===== src/rtl/lpddr2_arb_pkg.sv =====
// Shared types and default sizing for the LPDDR2 two-port command arbiter.
package lpddr2_arb_pkg;

  typedef enum logic {
    IDLE  = 1'b0,
    ISSUE = 1'b1
  } arb_state_t;

  typedef logic port_id_t;

  localparam int unsigned ADDR_W_DEF = 27;
  localparam int unsigned DATA_W_DEF = 32;
  localparam int unsigned MAX_RD_DEF = 4;

endpackage


===== src/rtl/lpddr2_port_arbiter_tag_fifo.sv =====
// In-order tag FIFO recording which port owns each outstanding read.
module arb_tag_fifo
  import lpddr2_arb_pkg::*;
#(
  parameter int unsigned DEPTH = MAX_RD_DEF,
  localparam int unsigned PTR_W = $clog2(DEPTH),
  localparam int unsigned CNT_W = PTR_W + 1
) (
  input  logic             clk,
  input  logic             rst,
  input  logic             push,
  input  port_id_t         push_data,
  input  logic             pop,
  output port_id_t         head,
  output logic [CNT_W-1:0] count,
  output logic             empty,
  output logic             full
);

  port_id_t         mem [DEPTH];
  logic [PTR_W-1:0] wr_ptr;
  logic [PTR_W-1:0] rd_ptr;
  logic             push_ok;
  logic             pop_ok;

  assign empty   = (count == '0);
  assign full    = (count == CNT_W'(DEPTH));
  assign push_ok = push && !full;
  assign pop_ok  = pop && !empty;
  assign head    = mem[rd_ptr];

  always_ff @(posedge clk) begin
    if (push_ok) mem[wr_ptr] <= push_data;
  end

  // DEPTH is a power of two, so pointers wrap naturally.
  always_ff @(posedge clk or posedge rst) begin
    if (rst) begin
      wr_ptr <= '0;
      rd_ptr <= '0;
      count  <= '0;
    end else begin
      if (push_ok) wr_ptr <= wr_ptr + 1'b1;
      if (pop_ok)  rd_ptr <= rd_ptr + 1'b1;
      case ({push_ok, pop_ok})
        2'b10:   count <= count + 1'b1;
        2'b01:   count <= count - 1'b1;
        default: count <= count;
      endcase
    end
  end

endmodule


===== src/rtl/lpddr2_port_arbiter.sv =====
// Two-port arbiter onto one LPDDR2 controller command port with in-order read return.
// Define LPDDR2_ARB_FIXED_PRIO_EN for fixed port-0 priority; default is round-robin.
module lpddr2_port_arbiter
  import lpddr2_arb_pkg::*;
#(
  parameter int unsigned ADDR_W = ADDR_W_DEF,
  parameter int unsigned DATA_W = DATA_W_DEF,
  parameter int unsigned MAX_RD = MAX_RD_DEF
) (
  input  logic              clk,
  input  logic              rst,
  input  logic              req0_valid,
  input  logic              req0_we,
  input  logic [ADDR_W-1:0] req0_addr,
  input  logic [DATA_W-1:0] req0_wdata,
  output logic              req0_ready,
  input  logic              req1_valid,
  input  logic              req1_we,
  input  logic [ADDR_W-1:0] req1_addr,
  input  logic [DATA_W-1:0] req1_wdata,
  output logic              req1_ready,
  output logic              rsp0_valid,
  output logic [DATA_W-1:0] rsp0_data,
  output logic              rsp1_valid,
  output logic [DATA_W-1:0] rsp1_data,
  output logic [ADDR_W-1:0] avm_address,
  output logic              avm_read,
  output logic              avm_write,
  output logic [DATA_W-1:0] avm_writedata,
  input  logic              avm_waitrequest,
  input  logic [DATA_W-1:0] avm_readdata,
  input  logic              avm_readdatavalid,
  output logic              rd_err
);

  localparam int unsigned CNT_W = $clog2(MAX_RD) + 1;

  arb_state_t        state, state_nxt;
  logic [ADDR_W-1:0] cmd_addr;
  logic              cmd_we;
  logic [DATA_W-1:0] cmd_wdata;
  port_id_t          cmd_port;
  port_id_t          last_grant;
  port_id_t          grant_port;
  logic              grant;
  logic              retire;
  logic              rd_room;
  logic              elig0, elig1;
  logic              tag_push, tag_pop, tag_empty, tag_full;
  port_id_t          tag_head;
  logic [CNT_W-1:0]  rd_count;

  always_ff @(posedge clk or posedge rst) begin
    if (rst) state <= IDLE;
    else     state <= state_nxt;
  end

  always_comb begin
    state_nxt  = state;
    grant      = 1'b0;
    retire     = 1'b0;
    req0_ready = 1'b0;
    req1_ready = 1'b0;
    rd_room    = (rd_count < CNT_W'(MAX_RD));
    elig0      = req0_valid && (req0_we || rd_room);
    elig1      = req1_valid && (req1_we || rd_room);
`ifdef LPDDR2_ARB_FIXED_PRIO_EN
    grant_port = elig0 ? 1'b0 : 1'b1;
`else
    if (elig0 && elig1) grant_port = ~last_grant;
    else                grant_port = elig0 ? 1'b0 : 1'b1;
`endif
    unique case (state)
      IDLE: begin
        if (elig0 || elig1) begin
          grant      = 1'b1;
          req0_ready = (grant_port == 1'b0);
          req1_ready = (grant_port == 1'b1);
          state_nxt  = ISSUE;
        end
      end
      ISSUE: begin
        if (!avm_waitrequest) begin
          retire    = 1'b1;
          state_nxt = IDLE;
        end
      end
      default: state_nxt = IDLE;
    endcase
  end

  always_ff @(posedge clk or posedge rst) begin
    if (rst) begin
      cmd_addr   <= '0;
      cmd_we     <= 1'b0;
      cmd_wdata  <= '0;
      cmd_port   <= 1'b0;
      last_grant <= 1'b1;
    end else if (grant) begin
      cmd_addr   <= grant_port ? req1_addr  : req0_addr;
      cmd_we     <= grant_port ? req1_we    : req0_we;
      cmd_wdata  <= grant_port ? req1_wdata : req0_wdata;
      cmd_port   <= grant_port;
      last_grant <= grant_port;
    end
  end

  assign avm_read      = (state == ISSUE) && !cmd_we;
  assign avm_write     = (state == ISSUE) && cmd_we;
  assign avm_address   = cmd_addr;
  assign avm_writedata = cmd_wdata;

  assign tag_push = retire && !cmd_we && !tag_full;
  assign tag_pop  = avm_readdatavalid && !tag_empty;

  arb_tag_fifo #(.DEPTH(MAX_RD)) u_tag_fifo (
    .clk       (clk),
    .rst       (rst),
    .push      (tag_push),
    .push_data (cmd_port),
    .pop       (tag_pop),
    .head      (tag_head),
    .count     (rd_count),
    .empty     (tag_empty),
    .full      (tag_full)
  );

  // Read data with no tag outstanding is dropped and flagged.
  always_ff @(posedge clk or posedge rst) begin
    if (rst) begin
      rsp0_valid <= 1'b0;
      rsp1_valid <= 1'b0;
      rsp0_data  <= '0;
      rsp1_data  <= '0;
      rd_err     <= 1'b0;
    end else begin
      rsp0_valid <= tag_pop && (tag_head == 1'b0);
      rsp1_valid <= tag_pop && (tag_head == 1'b1);
      if (tag_pop && (tag_head == 1'b0)) rsp0_data <= avm_readdata;
      if (tag_pop && (tag_head == 1'b1)) rsp1_data <= avm_readdata;
      if (avm_readdatavalid && tag_empty) rd_err <= 1'b1;
    end
  end

endmodule


===== config.mk =====
export PLATFORM = asap7
export DESIGN_NAME = lpddr2_port_arbiter
export DESIGN_NICKNAME = d
export VERILOG_FILES = /design/src/rtl/lpddr2_arb_pkg.sv /design/src/rtl/lpddr2_port_arbiter_tag_fifo.sv /design/src/rtl/lpddr2_port_arbiter.sv
export SDC_FILE = /design/constraint.sdc
export NUM_CORES = 1
export LEC_CHECK = 0
export BUFFER_PORTS_ARGS = -buffer_cell BUFx2_ASAP7_75t_R
export CAP_MARGIN = 25
export CELL_PAD_IN_SITES_DETAIL_PLACEMENT = 1
export CELL_PAD_IN_SITES_GLOBAL_PLACEMENT = 1
export CORE_ASPECT_RATIO = 0.8
export CORE_UTILIZATION = 35
export CORNER = TC
export DETAILED_ROUTE_END_ITERATION = 8
export PLACE_DENSITY = 0.82
export SYNTH_ARGS = -nofsm -noshare
export SYNTH_HDL_FRONTEND = slang
export SYNTH_SLANG_ARGS = --single-unit

===== constraint.sdc =====
# times in ps, capacitances in fF
create_clock -name clk -period 590 [get_ports clk]
set_input_delay 118 -clock clk [delete_from_list [all_inputs] [get_ports clk]]
set_output_delay 118 -clock clk [all_outputs]
set_load 2 [all_outputs]

===== asap7_excerpts/config.mk =====
# From asap7/config.mk (excerpt)
# The design's config.mk overrides what is set with ?=.
export DONT_USE_CELLS          = *x1p*_ASAP7* *xp*_ASAP7*
export DONT_USE_CELLS          += SDF* ICG*
export IO_PLACER_H             ?= M4
export IO_PLACER_V             ?= M5
export PLACE_DENSITY ?= 0.60
export MIN_ROUTING_LAYER       ?= M2
export MIN_CLK_ROUTING_LAYER   ?= M4
export MAX_ROUTING_LAYER       ?= M7

===== asap7_excerpts/tech.lef =====
# From asap7/lef/asap7_tech_1x_201209.lef (excerpt)
LAYER M1
  TYPE ROUTING ;
  DIRECTION VERTICAL ;
  PITCH 0.036 ;
  WIDTH 0.018 ;
END M1
LAYER M2
  TYPE ROUTING ;
  DIRECTION HORIZONTAL ;
  WIDTH 0.018 ;
  PITCH 0.045 0.036 ;
END M2
LAYER M3
  TYPE ROUTING ;
  DIRECTION VERTICAL ;
  PITCH 0.036 ;
  WIDTH 0.018 ;
END M3
LAYER M4
  TYPE ROUTING ;
  DIRECTION HORIZONTAL ;
  PITCH 0.048 ;
  WIDTH 0.024 ;
END M4
LAYER M5
  TYPE ROUTING ;
  DIRECTION VERTICAL ;
  PITCH 0.048 ;
  WIDTH 0.024 ;
END M5
LAYER M6
  TYPE ROUTING ;
  DIRECTION HORIZONTAL ;
  PITCH 0.064 ;
  WIDTH 0.032 ;
END M6
LAYER M7
  TYPE ROUTING ;
  DIRECTION VERTICAL ;
  PITCH 0.064 ;
  WIDTH 0.032 ;
  TYPE ROUTING ;
  DIRECTION VERTICAL ;
END M7
# From asap7/lef/asap7sc7p5t_28_R_1x_220121a.lef (excerpt)
SITE asap7sc7p5t
  CLASS CORE ;
  SIZE 0.054 BY 0.270 ;
END asap7sc7p5t

===== asap7_excerpts/setRC.tcl =====
# From asap7/setRC.tcl (excerpt)
# kohm/um and fF/um, for estimates until the routed wires are extracted.
set_layer_rc -layer M2 -resistance 4.62311E-02 -capacitance 1.84542E-01
set_layer_rc -layer M3 -resistance 3.63251E-02 -capacitance 1.53955E-01
set_layer_rc -layer M4 -resistance 2.03083E-02 -capacitance 1.89434E-01
set_layer_rc -layer M5 -resistance 1.93005E-02 -capacitance 1.71593E-01
set_layer_rc -layer M6 -resistance 1.18619E-02 -capacitance 1.76146E-01
set_layer_rc -layer M7 -resistance 1.25311E-02 -capacitance 1.47030E-01
set_wire_rc -signal -resistance 3.23151E-02 -capacitance 1.73323E-01
set_wire_rc -clock -resistance 5.13971E-02 -capacitance 1.44549E-01

===== asap7_excerpts/cells.lib =====
/* Excerpt of the cell library that the flow read, with its values unchanged. Cells: for some kinds
   of gate, the type with the most instances after synthesis of the first run. It also covers part
   of the worst setup path after layout of the first run. Delay tables are given for some arcs of
   that path, cut to the rows and columns near its slews and loads. All files have the units and
   conditions of the first. Other cells, attributes and tables are omitted. */
/* asap7/lib/NLDM/asap7sc7p5t_AO_RVT_TT_nldm_211120.lib.gz */
library (asap7sc7p5t_AO_RVT_TT_nldm_211120) {
  delay_model : table_lookup;
  capacitive_load_unit (1,ff);
  leakage_power_unit : "1pW";
  time_unit : "1ps";
  voltage_unit : "1V";
  nom_temperature : 25;
  nom_voltage : 0.7;
  operating_conditions (PVT_0P7V_25C) {
    process : 1;
    temperature : 25;
    voltage : 0.7;
  }
  cell (AO21x1_ASAP7_75t_R) {
    area : 0.08748;
    leakage_power () {
      value : 121.333;
    }
    pin (Y) {
      direction : output;
      function : "(A1 * A2) + (B)";
    }
    pin (A1) {
      direction : input;
      capacitance : 0.556025;
    }
    pin (A2) {
      direction : input;
      capacitance : 0.57002;
    }
    pin (B) {
      direction : input;
      capacitance : 0.570737;
    }
  }
}
/* asap7/lib/NLDM/asap7sc7p5t_INVBUF_RVT_TT_nldm_220122.lib.gz */
library (asap7sc7p5t_INVBUF_RVT_TT_nldm_211120) {
  lu_table_template (delay_template_7x7_x1) {
    variable_1 : input_net_transition;
    variable_2 : total_output_net_capacitance;
  }
  cell (BUFx2_ASAP7_75t_R) {
    area : 0.0729;
    pin (Y) {
      direction : output;
      function : "A";
      timing () {
        related_pin : "A";
        timing_sense : positive_unate;
        timing_type : combinational;
        cell_fall (delay_template_7x7_x1) {
          index_1 ("5, 10");
          index_2 ("2.88, 5.76");
          values ( \
            "21.5177, 26.7805", \
            "23.2247, 28.4881" \
          );
        }
      }
    }
    pin (A) {
      direction : input;
      capacitance : 0.534279;
    }
  }
  cell (INVx1_ASAP7_75t_R) {
    area : 0.04374;
    leakage_power () {
      value : 51.1588;
    }
    pin (Y) {
      direction : output;
      function : "!A";
    }
    pin (A) {
      direction : input;
      capacitance : 0.619928;
    }
  }
}
/* asap7/lib/NLDM/asap7sc7p5t_OA_RVT_TT_nldm_211120.lib.gz */
library (asap7sc7p5t_OA_RVT_TT_nldm_211120) {
  lu_table_template (delay_template_7x7_x1) {
    variable_1 : input_net_transition;
    variable_2 : total_output_net_capacitance;
  }
  cell (OA211x2_ASAP7_75t_R) {
    area : 0.11664;
    pin (Y) {
      direction : output;
      function : "(A1 * B * C) + (A2 * B * C)";
      timing () {
        related_pin : "A1";
        timing_sense : positive_unate;
        timing_type : combinational;
        cell_fall (delay_template_7x7_x1) {
          index_1 ("80, 160");
          index_2 ("1.44, 2.88, 5.76");
          values ( \
            "48.3965, 52.5205, 59.0482", \
            "60.8467, 65.2466, 72.212" \
          );
        }
      }
    }
    pin (A1) {
      direction : input;
      capacitance : 0.488092;
    }
    pin (A2) {
      direction : input;
      capacitance : 0.516908;
    }
    pin (B) {
      direction : input;
      capacitance : 0.393812;
    }
    pin (C) {
      direction : input;
      capacitance : 0.404454;
    }
  }
  cell (OA21x2_ASAP7_75t_R) {
    area : 0.10206;
    leakage_power () {
      value : 177.822;
    }
    pin (Y) {
      direction : output;
      function : "(A1 * B) + (A2 * B)";
    }
    pin (A1) {
      direction : input;
      capacitance : 0.554684;
    }
    pin (A2) {
      direction : input;
      capacitance : 0.584891;
    }
    pin (B) {
      direction : input;
      capacitance : 0.572654;
    }
  }
}
/* asap7/lib/NLDM/asap7sc7p5t_SEQ_RVT_TT_nldm_220123.lib */
library (asap7sc7p5t_SEQ_RVT_TT_nldm_220123) {
  lu_table_template (delay_template_7x7) {
    variable_1 : input_net_transition;
    variable_2 : total_output_net_capacitance;
  }
  cell (DFFASRHQNx1_ASAP7_75t_R) {
    area : 0.37908;
    leakage_power () {
      value : 288.555;
    }
    pin (QN) {
      direction : output;
      function : "IQN";
      timing () {
        related_pin : "CLK";
        timing_sense : non_unate;
        timing_type : rising_edge;
        cell_fall (delay_template_7x7) {
          index_1 ("10, 20");
          index_2 ("5.76, 11.52");
          values ( \
            "82.3745, 103.994", \
            "85.7377, 107.359" \
          );
        }
      }
    }
    pin (CLK) {
      direction : input;
      capacitance : 0.462899;
    }
    pin (D) {
      direction : input;
      capacitance : 0.561679;
    }
    pin (RESETN) {
      direction : input;
      capacitance : 0.73979;
    }
    pin (SETN) {
      direction : input;
      capacitance : 1.07945;
    }
    ff (IQN,IQNN) {
      clear : "!SETN";
      clocked_on : "CLK";
      next_state : "!D";
      preset : "!RESETN";
    }
  }
}
/* asap7/lib/NLDM/asap7sc7p5t_SIMPLE_RVT_TT_nldm_211120.lib.gz */
library (asap7sc7p5t_SIMPLE_RVT_TT_nldm_211120) {
  lu_table_template (delay_template_7x7_x1) {
    variable_1 : input_net_transition;
    variable_2 : total_output_net_capacitance;
  }
  cell (AND2x2_ASAP7_75t_R) {
    area : 0.08748;
    pin (Y) {
      direction : output;
      function : "(A * B)";
      timing () {
        related_pin : "A";
        timing_sense : positive_unate;
        timing_type : combinational;
        cell_fall (delay_template_7x7_x1) {
          index_1 ("10, 20");
          index_2 ("1.44, 2.88, 5.76");
          values ( \
            "21.725, 24.9537, 30.1952", \
            "25.4196, 28.5315, 33.8085" \
          );
        }
      }
    }
    pin (A) {
      direction : input;
      capacitance : 0.483326;
    }
    pin (B) {
      direction : input;
      capacitance : 0.526322;
    }
  }
  cell (OR2x2_ASAP7_75t_R) {
    area : 0.08748;
    leakage_power () {
      value : 150.186;
    }
    pin (Y) {
      direction : output;
      function : "(A) + (B)";
      timing () {
        related_pin : "B";
        timing_sense : positive_unate;
        timing_type : combinational;
        cell_fall (delay_template_7x7_x1) {
          index_1 ("5, 10, 20, 40");
          index_2 ("1.44, 2.88");
          values ( \
            "22.7402, 26.1801", \
            "24.0987, 27.5225", \
            "27.3217, 30.7461", \
            "33.2661, 36.7419" \
          );
        }
      }
    }
    pin (A) {
      direction : input;
      capacitance : 0.506717;
    }
    pin (B) {
      direction : input;
      capacitance : 0.520764;
    }
  }
}

# Use of the excerpt's cells after synthesis of the first run

Instances and area:

| cell                          | number | area (um^2) |
|---|---|---|
| DFFASRHQNx1                   | 137    | 51.934 |
| INVx1                         | 136    | 5.949 |
| OA21x2                        | 130    | 13.268 |
| AO21x1                        | 122    | 10.673 |
| OR2x2                         | 66     | 5.774 |
| BUFx2                         | 19     | 1.385 |
| AND2x2                        | 4      | 0.350 |
| OA211x2                       | 3      | 0.350 |
| types not in the excerpt (19) | 70     | 8.267 |
| all cells                     | 687    | 97.948 |

# Cell delays on the worst setup path of the routed design of the first run

Extracted parasitics: loads include the wires, and delays are computed at the effective capacitance, not at the whole load.

Path kind: reg2out
Clock arrival at the launching flip-flop: 83.8 ps

Arcs:

| cell        | pins      | transitions  | input wire delay (ps) | slew at the input (ps) | output load (fF) | cell delay (ps) |
|---|---|---|---|---|---|---|
| DFFASRHQNx1 | CLK to QN | rise to fall | 0.0                   | 16.8                   | 9.02             | 96.3 |
| OA211x2     | A1 to Y   | fall to fall | 1.5                   | 81.6                   | 2.71             | 52.2 |
| OR2x2       | B to Y    | fall to fall | 0.1                   | 19.9                   | 1.21             | 26.7 |
| AND2x2      | A to Y    | fall to fall | 0.1                   | 10.6                   | 0.67             | 20.2 |
| BUFx2       | A to Y    | fall to fall | 0.1                   | 7.4                    | 2.90             | 22.1 |

Arrival: 303.6 ps
Data required time: 472.0 ps
Path slack: 168.4 ps

==> impl_metrics.ini, run 1 <==
[logic_synthesis]
yosysSeqAreaShare_pct = 54.2
synth_area_per_cell_sq_um = 0.143
synth-compound-area-share_pct = 26.1
post_synth_most_frequent_cells = DFFASRHQNx1_ASAP7_75t_R (137), INVx1_ASAP7_75t_R (136), OA21x2_ASAP7_75t_R (130)
synth_seq_cells = 141
netlist_area_sq_um = 97.9
synth_largest_area_cell = DFFASRHQNx1_ASAP7_75t_R
ys_types = 27
synthesis.yosys.warnings = 1
synthTopCellsByArea = DFFASRHQNx1_ASAP7_75t_R (53%), OA21x2_ASAP7_75t_R (14%), AO21x1_ASAP7_75t_R (11%)
post_synth_inst_count = 687
post_synth_xor_area_fraction_pct = 1.15
post_synth_fa_ha_maj_area_fraction_pct = 0
async_reset_ff_share_pct = 97.2
yosys.area.top_type_share_pct = 53.0
synth.most_common_cell = DFFASRHQNx1_ASAP7_75t_R
dominantRegCellSynth = DFFASRHQNx1_ASAP7_75t_R
post_synth_and_or_nand_nor_area_fraction_pct = 8.74
synth_comb_area_leader = compound AO/OA/AOI/OAI gates

[sta]
postLayoutSetupSlackWorst_ps = 168
relSlewSlack_pct = 30.0
total_negative_slack_for_setup_checks_ps = 0
finClkSkew_ps = 5.44
tightestPinTransition_ps = 224
fmax_mhz = 2370
min_cycle_time_layout_ps = 422
timing.final.crit_share_pct = 71.5
final_slew_violations = 0
timing_hold_violations_final = 0
grt_setup_unrepaired = false
finalSetupViolCount = 0

[setup_path]
cp-endpoint = req1_ready
data_required_time_at_the_worst_endpoint_ps = 472
worst_setup_startpoint = u_tag_fifo.count[2]
r2r_setup_slack_ps = 169
r2r_end = rsp1_data[18]
critical_path_peak_fanout = 9
setup.worst_path.start_class = flip-flop
worstSetupEndpointType = primary output
reg2regPathDepth = 5
criticalPathCategory = reg2out
worstPathArrival_ps = 304
worst_r2r_startpoint = u_tag_fifo.count[2]

[drt]
drt_iter0_markers = 122
wl_per_cell_microns = 2.15
postRouteWirelength_mm = 2.62
routed_via_density = 6.33
ant_nets = 0
routed-via-count = 7709
post-route-drc-count = 0
first_pass_iters = 4

[floorplanning]
die_height_microns = 17.0
initial_util_pct = 35.4
design.die.area_sq_um = 351
die_width_microns = 20.7
floorplan.io_pins = 288
core_area_sq_um = 277
placement_rows = 55

[clock_network]
post_cts_hold_buffer_count = 0
cts.htree.levels = 4
clk_pin_slew_ps = 17
post_cts.resized_instances = 0
clock-sinks = 141
maximum_clock_insertion_buffer_count = 2
cts_inserted_buffers = 17
cts.root.buffer_cell = BUFx4_ASAP7_75t_R
clock_tree_from_tritoncts = built
post_cts.repair.setup_buffers = 0
worst_skew_pair.late_latency_ps = 84

[global_routing]
grt_max_degree = 77
grt_busiest_layer = M2
m3_usage_pct = 16.0
m4_usage_pct = 5.29
globalRouteOverflowTotal = 0
grt_use_total_pct = 8.99
grtUsagem2_pct = 20.1
grt_first_pass_wirelength_mm = 3.94
first_global_vias = 7437

[placement]
post-dp-hpwl_mm = 1.96
placement.io_buffers = 287
routabilityCongestion = 0.576
pre_cts_slack_ps = 155

[power_and_ir_drop]
powerDensity_nw_per_um2 = 12500
static-leakage-power_uw = 0.0919
irDropWorstVdd_mv = 2.80

[layout]
flow.area_growth_from_synthesis_pct = 34.2
layout-drive-gt1-share_pct = 49.0
fillerInstances = 1911
final_nets = 1252
n_antenna_cell = 0

[min_path]
min_path_cells = 2
hold_class = in2reg
hold_start = avm_waitrequest

[flow_run]
maxCapViolCount = 0

[status]
run_status = completed
[logic make-up after synthesis]
| family | after synthesis |
|---|---|
| AOI/OAI and AO/OA | 266 |
| buffers and inverters | 179 |
| DFF | 141 |
| and+or+nand+nor | 93 |
| xor gates and xnor gates | 7 |
| other | 1 |
[report_power, final]
group	switching [uW]	internal, uW
combinational	396	403
sequential	56.8	507
clock	134	140
[critical path: stages, from the launching register on]
cell                     delay [ps]
DFFASRHQNx1_ASAP7_75t_R          96
OA211x2_ASAP7_75t_R              52
OR2x2_ASAP7_75t_R                27
AND2x2_ASAP7_75t_R               20
BUFx2_ASAP7_75t_R                22
[metrics by stage]
stage / instances / total power (uW) / utilization [%] / area [sq um] / hold WS (ps)
after floorplan: 823 / 1160 / - / 104 / 53.5
after global placement: 1185 / 1360 / 45.2 / 125 / 55.6
after detailed placement: 1185 / 1370 / 45.2 / 125 / 55.6
after CTS: 1217 / 1650 / 47.5 / 131 / 52.5
after global routing: 1217 / 1700 / 47.5 / 131 / 49.7
final: 1217 / 1640 / 47.5 / 131 / 55.2
[flip-flops by register name (all words and copies together) (netlist names)]
register,cells
rsp1_data,32
avm_writedata,32
cmd_port,1
u_tag_fifo.wr_ptr,2
rsp0_data,32
rsp0_valid,1
state,1
cmd_we,1
avm_address,27
u_tag_fifo.count,3
last_grant,1
u_tag_fifo.rd_ptr,2
rsp1_valid,1
u_tag_fifo.mem,4
rd_err,1
[routing by layer]
layer	wire (microns)	part of all wire, %
M7	0	0
M6	0	0
M5	161	6.2
M4	343	13
M3	1100	42
M2	1010	38
[cell type report]
cell class	count	area, sq um	share of cell area [%]
sequential	141	53.1	40.4
multi-input combinational	366	35.3	26.8
timing repair buffer	293	21.4	16.3
inverter	138	6.11	4.65
tie	137	5.99	4.56
clock buffer	18	3.54	2.70
tap	110	3.21	2.44
clock inverter	14	2.80	2.13
[placed cells by master (no fill, tap or decap), types with 4 or more instances in the layout]
| master | n |
|---|---|
| AOI21x1_ASAP7_75t_R | 6 |
| AND2x2_ASAP7_75t_R | 4 |
| DFFHQNx1_ASAP7_75t_R | 4 |
| BUFx2_ASAP7_75t_R | 287 |
| NOR2x1_ASAP7_75t_R | 5 |
| OA21x2_ASAP7_75t_R | 130 |
| BUFx3_ASAP7_75t_R | 6 |
| AO21x1_ASAP7_75t_R | 122 |
| AND4x1_ASAP7_75t_R | 4 |
| INVx1_ASAP7_75t_R | 135 |
| OR2x2_ASAP7_75t_R | 66 |
| DFFASRHQNx1_ASAP7_75t_R | 137 |
| XNOR2x2_ASAP7_75t_R | 6 |
| BUFx10_ASAP7_75t_R | 16 |
| OAI21x1_ASAP7_75t_R | 4 |
| TIEHIx1_ASAP7_75t_R | 137 |
[how the worst min path moves through the flow]
stage	slack, ps	to
finish	55	state
global route	50	state
CTS	53	state
detailed placement	56	u_tag_fifo.mem[0]
global placement	56	u_tag_fifo.mem[0]
floorplan	53	rd_err
No activity file was read; power rests on OpenSTA's default activity.
==> run 2: changes to the inputs <==
--- a/config.mk
+++ b/config.mk
@@ -5,15 +5,16 @@
 export SDC_FILE = /design/constraint.sdc
 export NUM_CORES = 1
 export LEC_CHECK = 0
+export ABC_AREA = 1
 export BUFFER_PORTS_ARGS = -buffer_cell BUFx2_ASAP7_75t_R
 export CAP_MARGIN = 25
 export CELL_PAD_IN_SITES_DETAIL_PLACEMENT = 1
 export CELL_PAD_IN_SITES_GLOBAL_PLACEMENT = 1
 export CORE_ASPECT_RATIO = 0.8
-export CORE_UTILIZATION = 35
+export CORE_UTILIZATION = 37
 export CORNER = TC
 export DETAILED_ROUTE_END_ITERATION = 8
-export PLACE_DENSITY = 0.82
+export PLACE_DENSITY = 0.83
 export SYNTH_ARGS = -nofsm -noshare
 export SYNTH_HDL_FRONTEND = slang
 export SYNTH_SLANG_ARGS = --single-unit
==> constraint.sdc (replaced) <==
# times in ps, capacitances in fF
create_clock -name clk -period 367 [get_ports clk]
set_input_delay 73.4 -clock clk [delete_from_list [all_inputs] [get_ports clk]]
set_output_delay 73.4 -clock clk [all_outputs]
set_load 2 [all_outputs]
==> impl_metrics.ini, run 2 <==
[global_routing]
grt_busiest_layer = M2
grt_max_degree = 66
m4_usage_pct = 3.39
first_global_vias = 8370
grt_first_pass_wirelength_mm = 4.36
m3_usage_pct = 18.1
globalRouteOverflowTotal = 0
grtUsagem2_pct = 19.3
grt_use_total_pct = 9.02

[logic_synthesis]
synthTopCellsByArea = DFFASRHQNx1_ASAP7_75t_R (46%), OAI21x1_ASAP7_75t_R (26%), INVx1_ASAP7_75t_R (6.8%)
netlist_area_sq_um = 112
synth.most_common_cell = OAI21x1_ASAP7_75t_R
synth_seq_cells = 141
yosys.area.top_type_share_pct = 46.2
synthesis.yosys.warnings = 1
post_synth_most_frequent_cells = OAI21x1_ASAP7_75t_R (255), INVx1_ASAP7_75t_R (174), DFFASRHQNx1_ASAP7_75t_R (137)
synth_largest_area_cell = DFFASRHQNx1_ASAP7_75t_R
synth_area_per_cell_sq_um = 0.140
async_reset_ff_share_pct = 97.2
ys_types = 24
post_synth_inst_count = 801
yosysSeqAreaShare_pct = 47.2
dominantRegCellSynth = DFFASRHQNx1_ASAP7_75t_R

[drt]
routed_via_density = 6.33
ant_nets = 0
routed-via-count = 8482
m3WireLength_mm = 1.36
postRouteWirelength_mm = 2.80
m2Wirelength_microns = 993
wl_m4_microns = 243
first_pass_iters = 4
wl_per_cell_microns = 2.09
drt_iter0_markers = 133
post-route-drc-count = 0

[sta]
total_negative_slack_for_setup_checks_ps = 0
finalSetupViolCount = 0
relSlewSlack_pct = 44.7
timing_hold_violations_final = 0
min_cycle_time_layout_ps = 350
final_slew_violations = 0
tightestPinTransition_ps = 177
grt_setup_unrepaired = false
timing.final.crit_share_pct = 95.4
fmax_mhz = 2850
finClkSkew_ps = 5.31
hold_slack_ps = 5.01

[clock_network]
cts_inserted_buffers = 17
worst_skew_pair.late_latency_ps = 84
clk_pin_slew_ps = 20
cts.htree.levels = 4
maximum_clock_insertion_buffer_count = 2
cts.root.buffer_cell = BUFx4_ASAP7_75t_R
clock_tree_from_tritoncts = built
clock-sinks = 141

[setup_path]
critical_path_peak_fanout = 3
setup.worst_path.start_class = flip-flop
data_required_time_at_the_worst_endpoint_ps = 294
worstSetupEndpointType = primary output
worstPathArrival_ps = 277
criticalPathCategory = reg2out

[layout]
final_cell_area_sq_um = 146
n_antenna_cell = 0
flow.area_growth_from_synthesis_pct = 29.9
final_nets = 1372
layout_commonest_cell = BUFx2_ASAP7_75t_R
final_cells = 1341
layout-drive-gt1-share_pct = 29.4
most-common-layout-cells = BUFx2_ASAP7_75t_R (287), OAI21x1_ASAP7_75t_R (255), INVx1_ASAP7_75t_R (171), DFFASRHQNx1_ASAP7_75t_R (137), TIEHIx1_ASAP7_75t_R (137)

[power_and_ir_drop]
irDropWorstVdd_mv = 6.60
switchingPower_uw = 1260
power_switching_share_pct = 44.6
share_seq_of_total_power_pct = 31.9
p_int_uw = 1560
share_clk_of_total_power_pct = 15.9
static-leakage-power_uw = 0.0932
power_total_uw = 2820
powerDensity_nw_per_um2 = 19300
pwr-share-comb_pct = 52.2

[status]
run_status = completed

[placement]
placement.io_buffers = 287
post-dp-hpwl_mm = 2.11
placed_cells = 1306
routabilityCongestion = 0.569
place_area_sq_um = 140

[floorplanning]
placement_rows = 57
core_area_sq_um = 299
die_width_microns = 21.5
floorplan.io_pins = 288
initial_util_pct = 37.6
design.die.area_sq_um = 378
die_height_microns = 17.6

[min_path]
hold_class = in2async

[flow_run]
maxCapViolCount = 0
run 2: cell types whose count changed in the layout (fill, tap and decap cells not counted), sizes merged, moves of 4 or more:
| cell | change |
|---|---|
| INV | +41 |
| XOR2 | +4 |
| OA21 | -130 |
| OR2 | -66 |
| NOR2 | +67 |
| AO21 | -116 |
| BUF | +15 |
| NAND2 | +73 |
| XNOR2 | -6 |
| OAI21 | +251 |
| AND4 | -4 |
| CKINVDC | -4 |
run 2: metal layers:
metal | vias to the layer above | share of wire [%]
M1 | 3151 | -
M2 | 4623 | 35
M3 | 486 | 48
M4 | 222 | 8.7
M5 | 0 | 7.3
M6 | 0 | 0
M7 | - | 0
run 2: power by group through the flow:
stage / clock, uW / combinational [uW] / sequential [uW]
final: 449 / 1470 / 901
after global routing: 472 / 1560 / 913
after CTS: 456 / 1480 / 903
after detailed placement: 0 / 1470 / 916
after global placement: 0 / 1460 / 911
after floorplan: 0 / 1160 / 892
run 2: worst max-delay path: stages (launching register included):
cell and delay [ps]:
DFFASRHQNx1_ASAP7_75t_R 72, OAI21x1_ASAP7_75t_R 23, INVx1_ASAP7_75t_R 13, AOI21x1_ASAP7_75t_R 20, BUFx3_ASAP7_75t_R 24, AND2x2_ASAP7_75t_R 19, BUFx2_ASAP7_75t_R 22
run 2: kinds of logic (layout without fill, tap and decap cells):
family | count (synthesis) | after routing | synth area share, %
other cells | 1 | 137 | 0.0389
simple gates | 159 | 159 | 13.0
xor+xnor | 5 | 5 | 0.713
flops | 141 | 141 | 47.2
compound gates | 270 | 270 | 27.9
buf+inv | 225 | 515 | 11.1
run 2: final cells by class:
type	instances	area, sq um
Inverter	177	7.93
Tap cell	114	3.32
Tie cell	137	5.99
Fill cell	2067	153
Clock buffer	20	3.92
Sequential cell	141	53.1
Multi-Input combinational cell	434	46.9
Timing Repair Buffer	306	23.2
Clock inverter	12	1.68
run 2: worst paths after layout:
kind	to	cells after the start	startpoint	slack, ps
max	req0_ready	6	u_tag_fifo.count[2]	17
min	rsp0_data[29]	2	rst	5
max reg2reg	rsp1_data[12]	8	u_tag_fifo.count[2]	35
min reg2reg	u_tag_fifo.mem[0]	1	u_tag_fifo.mem[0]	55
max in group asynchronous	rsp1_data[9]	3	rst	237
min in group clk	rsp0_data[30]	3	avm_readdata[30]	7
run 2: what timing repair did:
item | 4_1_cts | 5_1_grt
setup buffers | 1 | 2
pin swaps | 0 | 2
resized for setup | 1 | 1
hold buffers | 0 | 0
endpoints found under the setup margin | 1 | 1
gates cloned | 0 | 0
run 2: metrics by stage:
stage,worst slack [ps],util [%]
3_3_place_gp,55.8,46.8
6_report,16.7,48.8
4_1_cts,0.930,48.7
2_1_floorplan,32.0,-
3_5_place_dp,51.7,46.8
5_1_grt,3.57,48.8
==> run 3: changes to the inputs <==
--- a/config.mk
+++ b/config.mk
@@ -9,9 +9,9 @@
 export BUFFER_PORTS_ARGS = -buffer_cell BUFx2_ASAP7_75t_R
 export CAP_MARGIN = 25
 export CELL_PAD_IN_SITES_DETAIL_PLACEMENT = 1
-export CELL_PAD_IN_SITES_GLOBAL_PLACEMENT = 1
+export CELL_PAD_IN_SITES_GLOBAL_PLACEMENT = 2
 export CORE_ASPECT_RATIO = 0.8
-export CORE_UTILIZATION = 37
+export CORE_UTILIZATION = 30
 export CORNER = TC
 export DETAILED_ROUTE_END_ITERATION = 8
 export PLACE_DENSITY = 0.83
==> impl_metrics.ini, run 3 (same netlist as run 2, synthesis figures left out) <==
[status]
run_status = completed

[sta]
tightestPinTransition_ps = 189
min_cycle_time_layout_ps = 352
postLayoutSetupSlackWorst_ps = 15.0
final_slew_violations = 0
fmax_mhz = 2840
finClkSkew_ps = 7.13
finalSetupViolCount = 0
total_negative_slack_for_setup_checks_ps = 0
timing_hold_violations_final = 0
timing.final.crit_share_pct = 95.9
grt_setup_unrepaired = false
relSlewSlack_pct = 41.0

[setup_path]
reg2regPathDepth = 8
r2r_setup_slack_ps = 42
setup.worst_path.start_class = flip-flop
data_required_time_at_the_worst_endpoint_ps = 294
worstPathArrival_ps = 279
worstSetupEndpointType = primary output
criticalPathCategory = reg2out
critical_path_peak_fanout = 4

[drt]
post-route-drc-count = 0
first_pass_iters = 3
routed_via_density = 6.15
wl_per_cell_microns = 2.15
routed-via-count = 8292
postRouteWirelength_mm = 2.91
drt_iter0_markers = 76
ant_nets = 0

[placement]
post-dp-hpwl_mm = 2.17
pre_cts_slack_ps = 50.7
place_area_sq_um = 140
routabilityCongestion = 0.547
placement.io_buffers = 287

[min_path]
min_path_cells = 3
hold_class = in2reg

[floorplanning]
floorplan.io_pins = 288
die_height_microns = 19.3
initial_util_pct = 30.6
core_area_sq_um = 367
placement_rows = 63
design.die.area_sq_um = 457
die_width_microns = 23.6

[layout]
n_antenna_cell = 0
final_nets = 1368
fillerInstances = 2325
flow.area_growth_from_synthesis_pct = 33.1
final_cell_area_sq_um = 150
most-common-layout-cells = BUFx2_ASAP7_75t_R (289), OAI21x1_ASAP7_75t_R (255), INVx1_ASAP7_75t_R (171), DFFASRHQNx1_ASAP7_75t_R (137), TIEHIx1_ASAP7_75t_R (137)
layout_commonest_cell = BUFx2_ASAP7_75t_R
layout-drive-gt1-share_pct = 29.1

[power_and_ir_drop]
share_seq_of_total_power_pct = 28.9
powerDensity_nw_per_um2 = 20900
share_clk_of_total_power_pct = 24.1
static-leakage-power_uw = 0.100
irDropWorstVdd_mv = 7.16
power_switching_share_pct = 40.4
p_int_uw = 1860
pwr-share-comb_pct = 47.0
switchingPower_uw = 1260

[clock_network]
worst_skew_pair.late_latency_ps = 80
post_cts_hold_buffer_count = 0
clk_pin_slew_ps = 13
clock-sinks = 141
clock_tree_from_tritoncts = built
maximum_clock_insertion_buffer_count = 2
cts.htree.levels = 4
cts.root.buffer_cell = BUFx8_ASAP7_75t_R
cts_inserted_buffers = 17

[global_routing]
grt_max_degree = 64
grt_first_pass_wirelength_mm = 4.42
first_global_vias = 8309
grt_use_total_pct = 7.83
globalRouteOverflowTotal = 0

[flow_run]
maxCapViolCount = 0
==> run 3: final timing paths <==
path,from,end
min in group asynchronous,rst,avm_writedata[14]
worst min register to register,u_tag_fifo.mem[0],u_tag_fifo.mem[0]
worst max-delay path,u_tag_fifo.count[2],req1_ready
worst min-delay path,avm_readdata[5],rsp0_data[5]
max in group asynchronous,rst,rsp1_data[24]
worst max register to register,u_tag_fifo.count[2],rsp0_data[15]
==> run 3: final cells by class <==
| type | count | area, sq um | share of cell area, % |
|---|---|---|---|
| clock buffers | 31 | 9.21 | 6.16 |
| clock inverters | 1 | 0.0729 | 0.0487 |
| inverters | 177 | 7.93 | 5.30 |
| multi-input cells | 434 | 46.8 | 31.3 |
| flip-flops and latches | 141 | 53.1 | 35.5 |
| well taps | 126 | 3.67 | 2.45 |
| tie cells | 137 | 5.99 | 4.00 |
| repair buffers | 302 | 22.9 | 15.3 |
==> run 3: critical path, stage by stage, from the launching register on <==
cell and delay (ps):
DFFASRHQNx1_ASAP7_75t_R 71, OAI21x1_ASAP7_75t_R 23, INVx1_ASAP7_75t_R 13, AOI21x1_ASAP7_75t_R 25, INVx3_ASAP7_75t_R 15, NAND2x2_ASAP7_75t_R 19
INVx1_ASAP7_75t_R 10, BUFx2_ASAP7_75t_R 24
==> run 3: routing by layer <==
layer	wire length [microns]	global-route usage [%]	vias to the layer above
M1	-	-	3143
M2	967	15.1	4449
M3	1370	15.2	449
M4	265	3.98	251
M5	301	4.51	0
M6	0	0	0
M7	0	0	-
==> run 3: power by group through the flow <==
stage	clock network, uW	logic [uW]	registers (uW)
CTS	763	1490	904
floorplan	0	1160	892
global route	779	1560	916
detailed placement	0	1480	915
finish	753	1470	901
global placement	0	1470	910
==> run 3: repair_timing <==
action	4_1_cts	5_1_grt
pin swaps	0	0
setup endpoints to repair	1	1
endpoints found under the hold margin	0	0
setup buffers	1	0
gates resized for setup	0	1
==> run 3: through the flow <==
stage	total power, uW	utilization (%)	std cells	hold slack (ps)
2_1_floorplan	2050	-	937	52.0
3_3_place_gp	2380	38.2	1316	54.8
3_5_place_dp	2390	38.2	1316	55.4
4_1_cts	3150	40.7	1349	10.3
5_1_grt	3250	40.7	1349	8.36
6_report	3120	40.7	1349	13.4
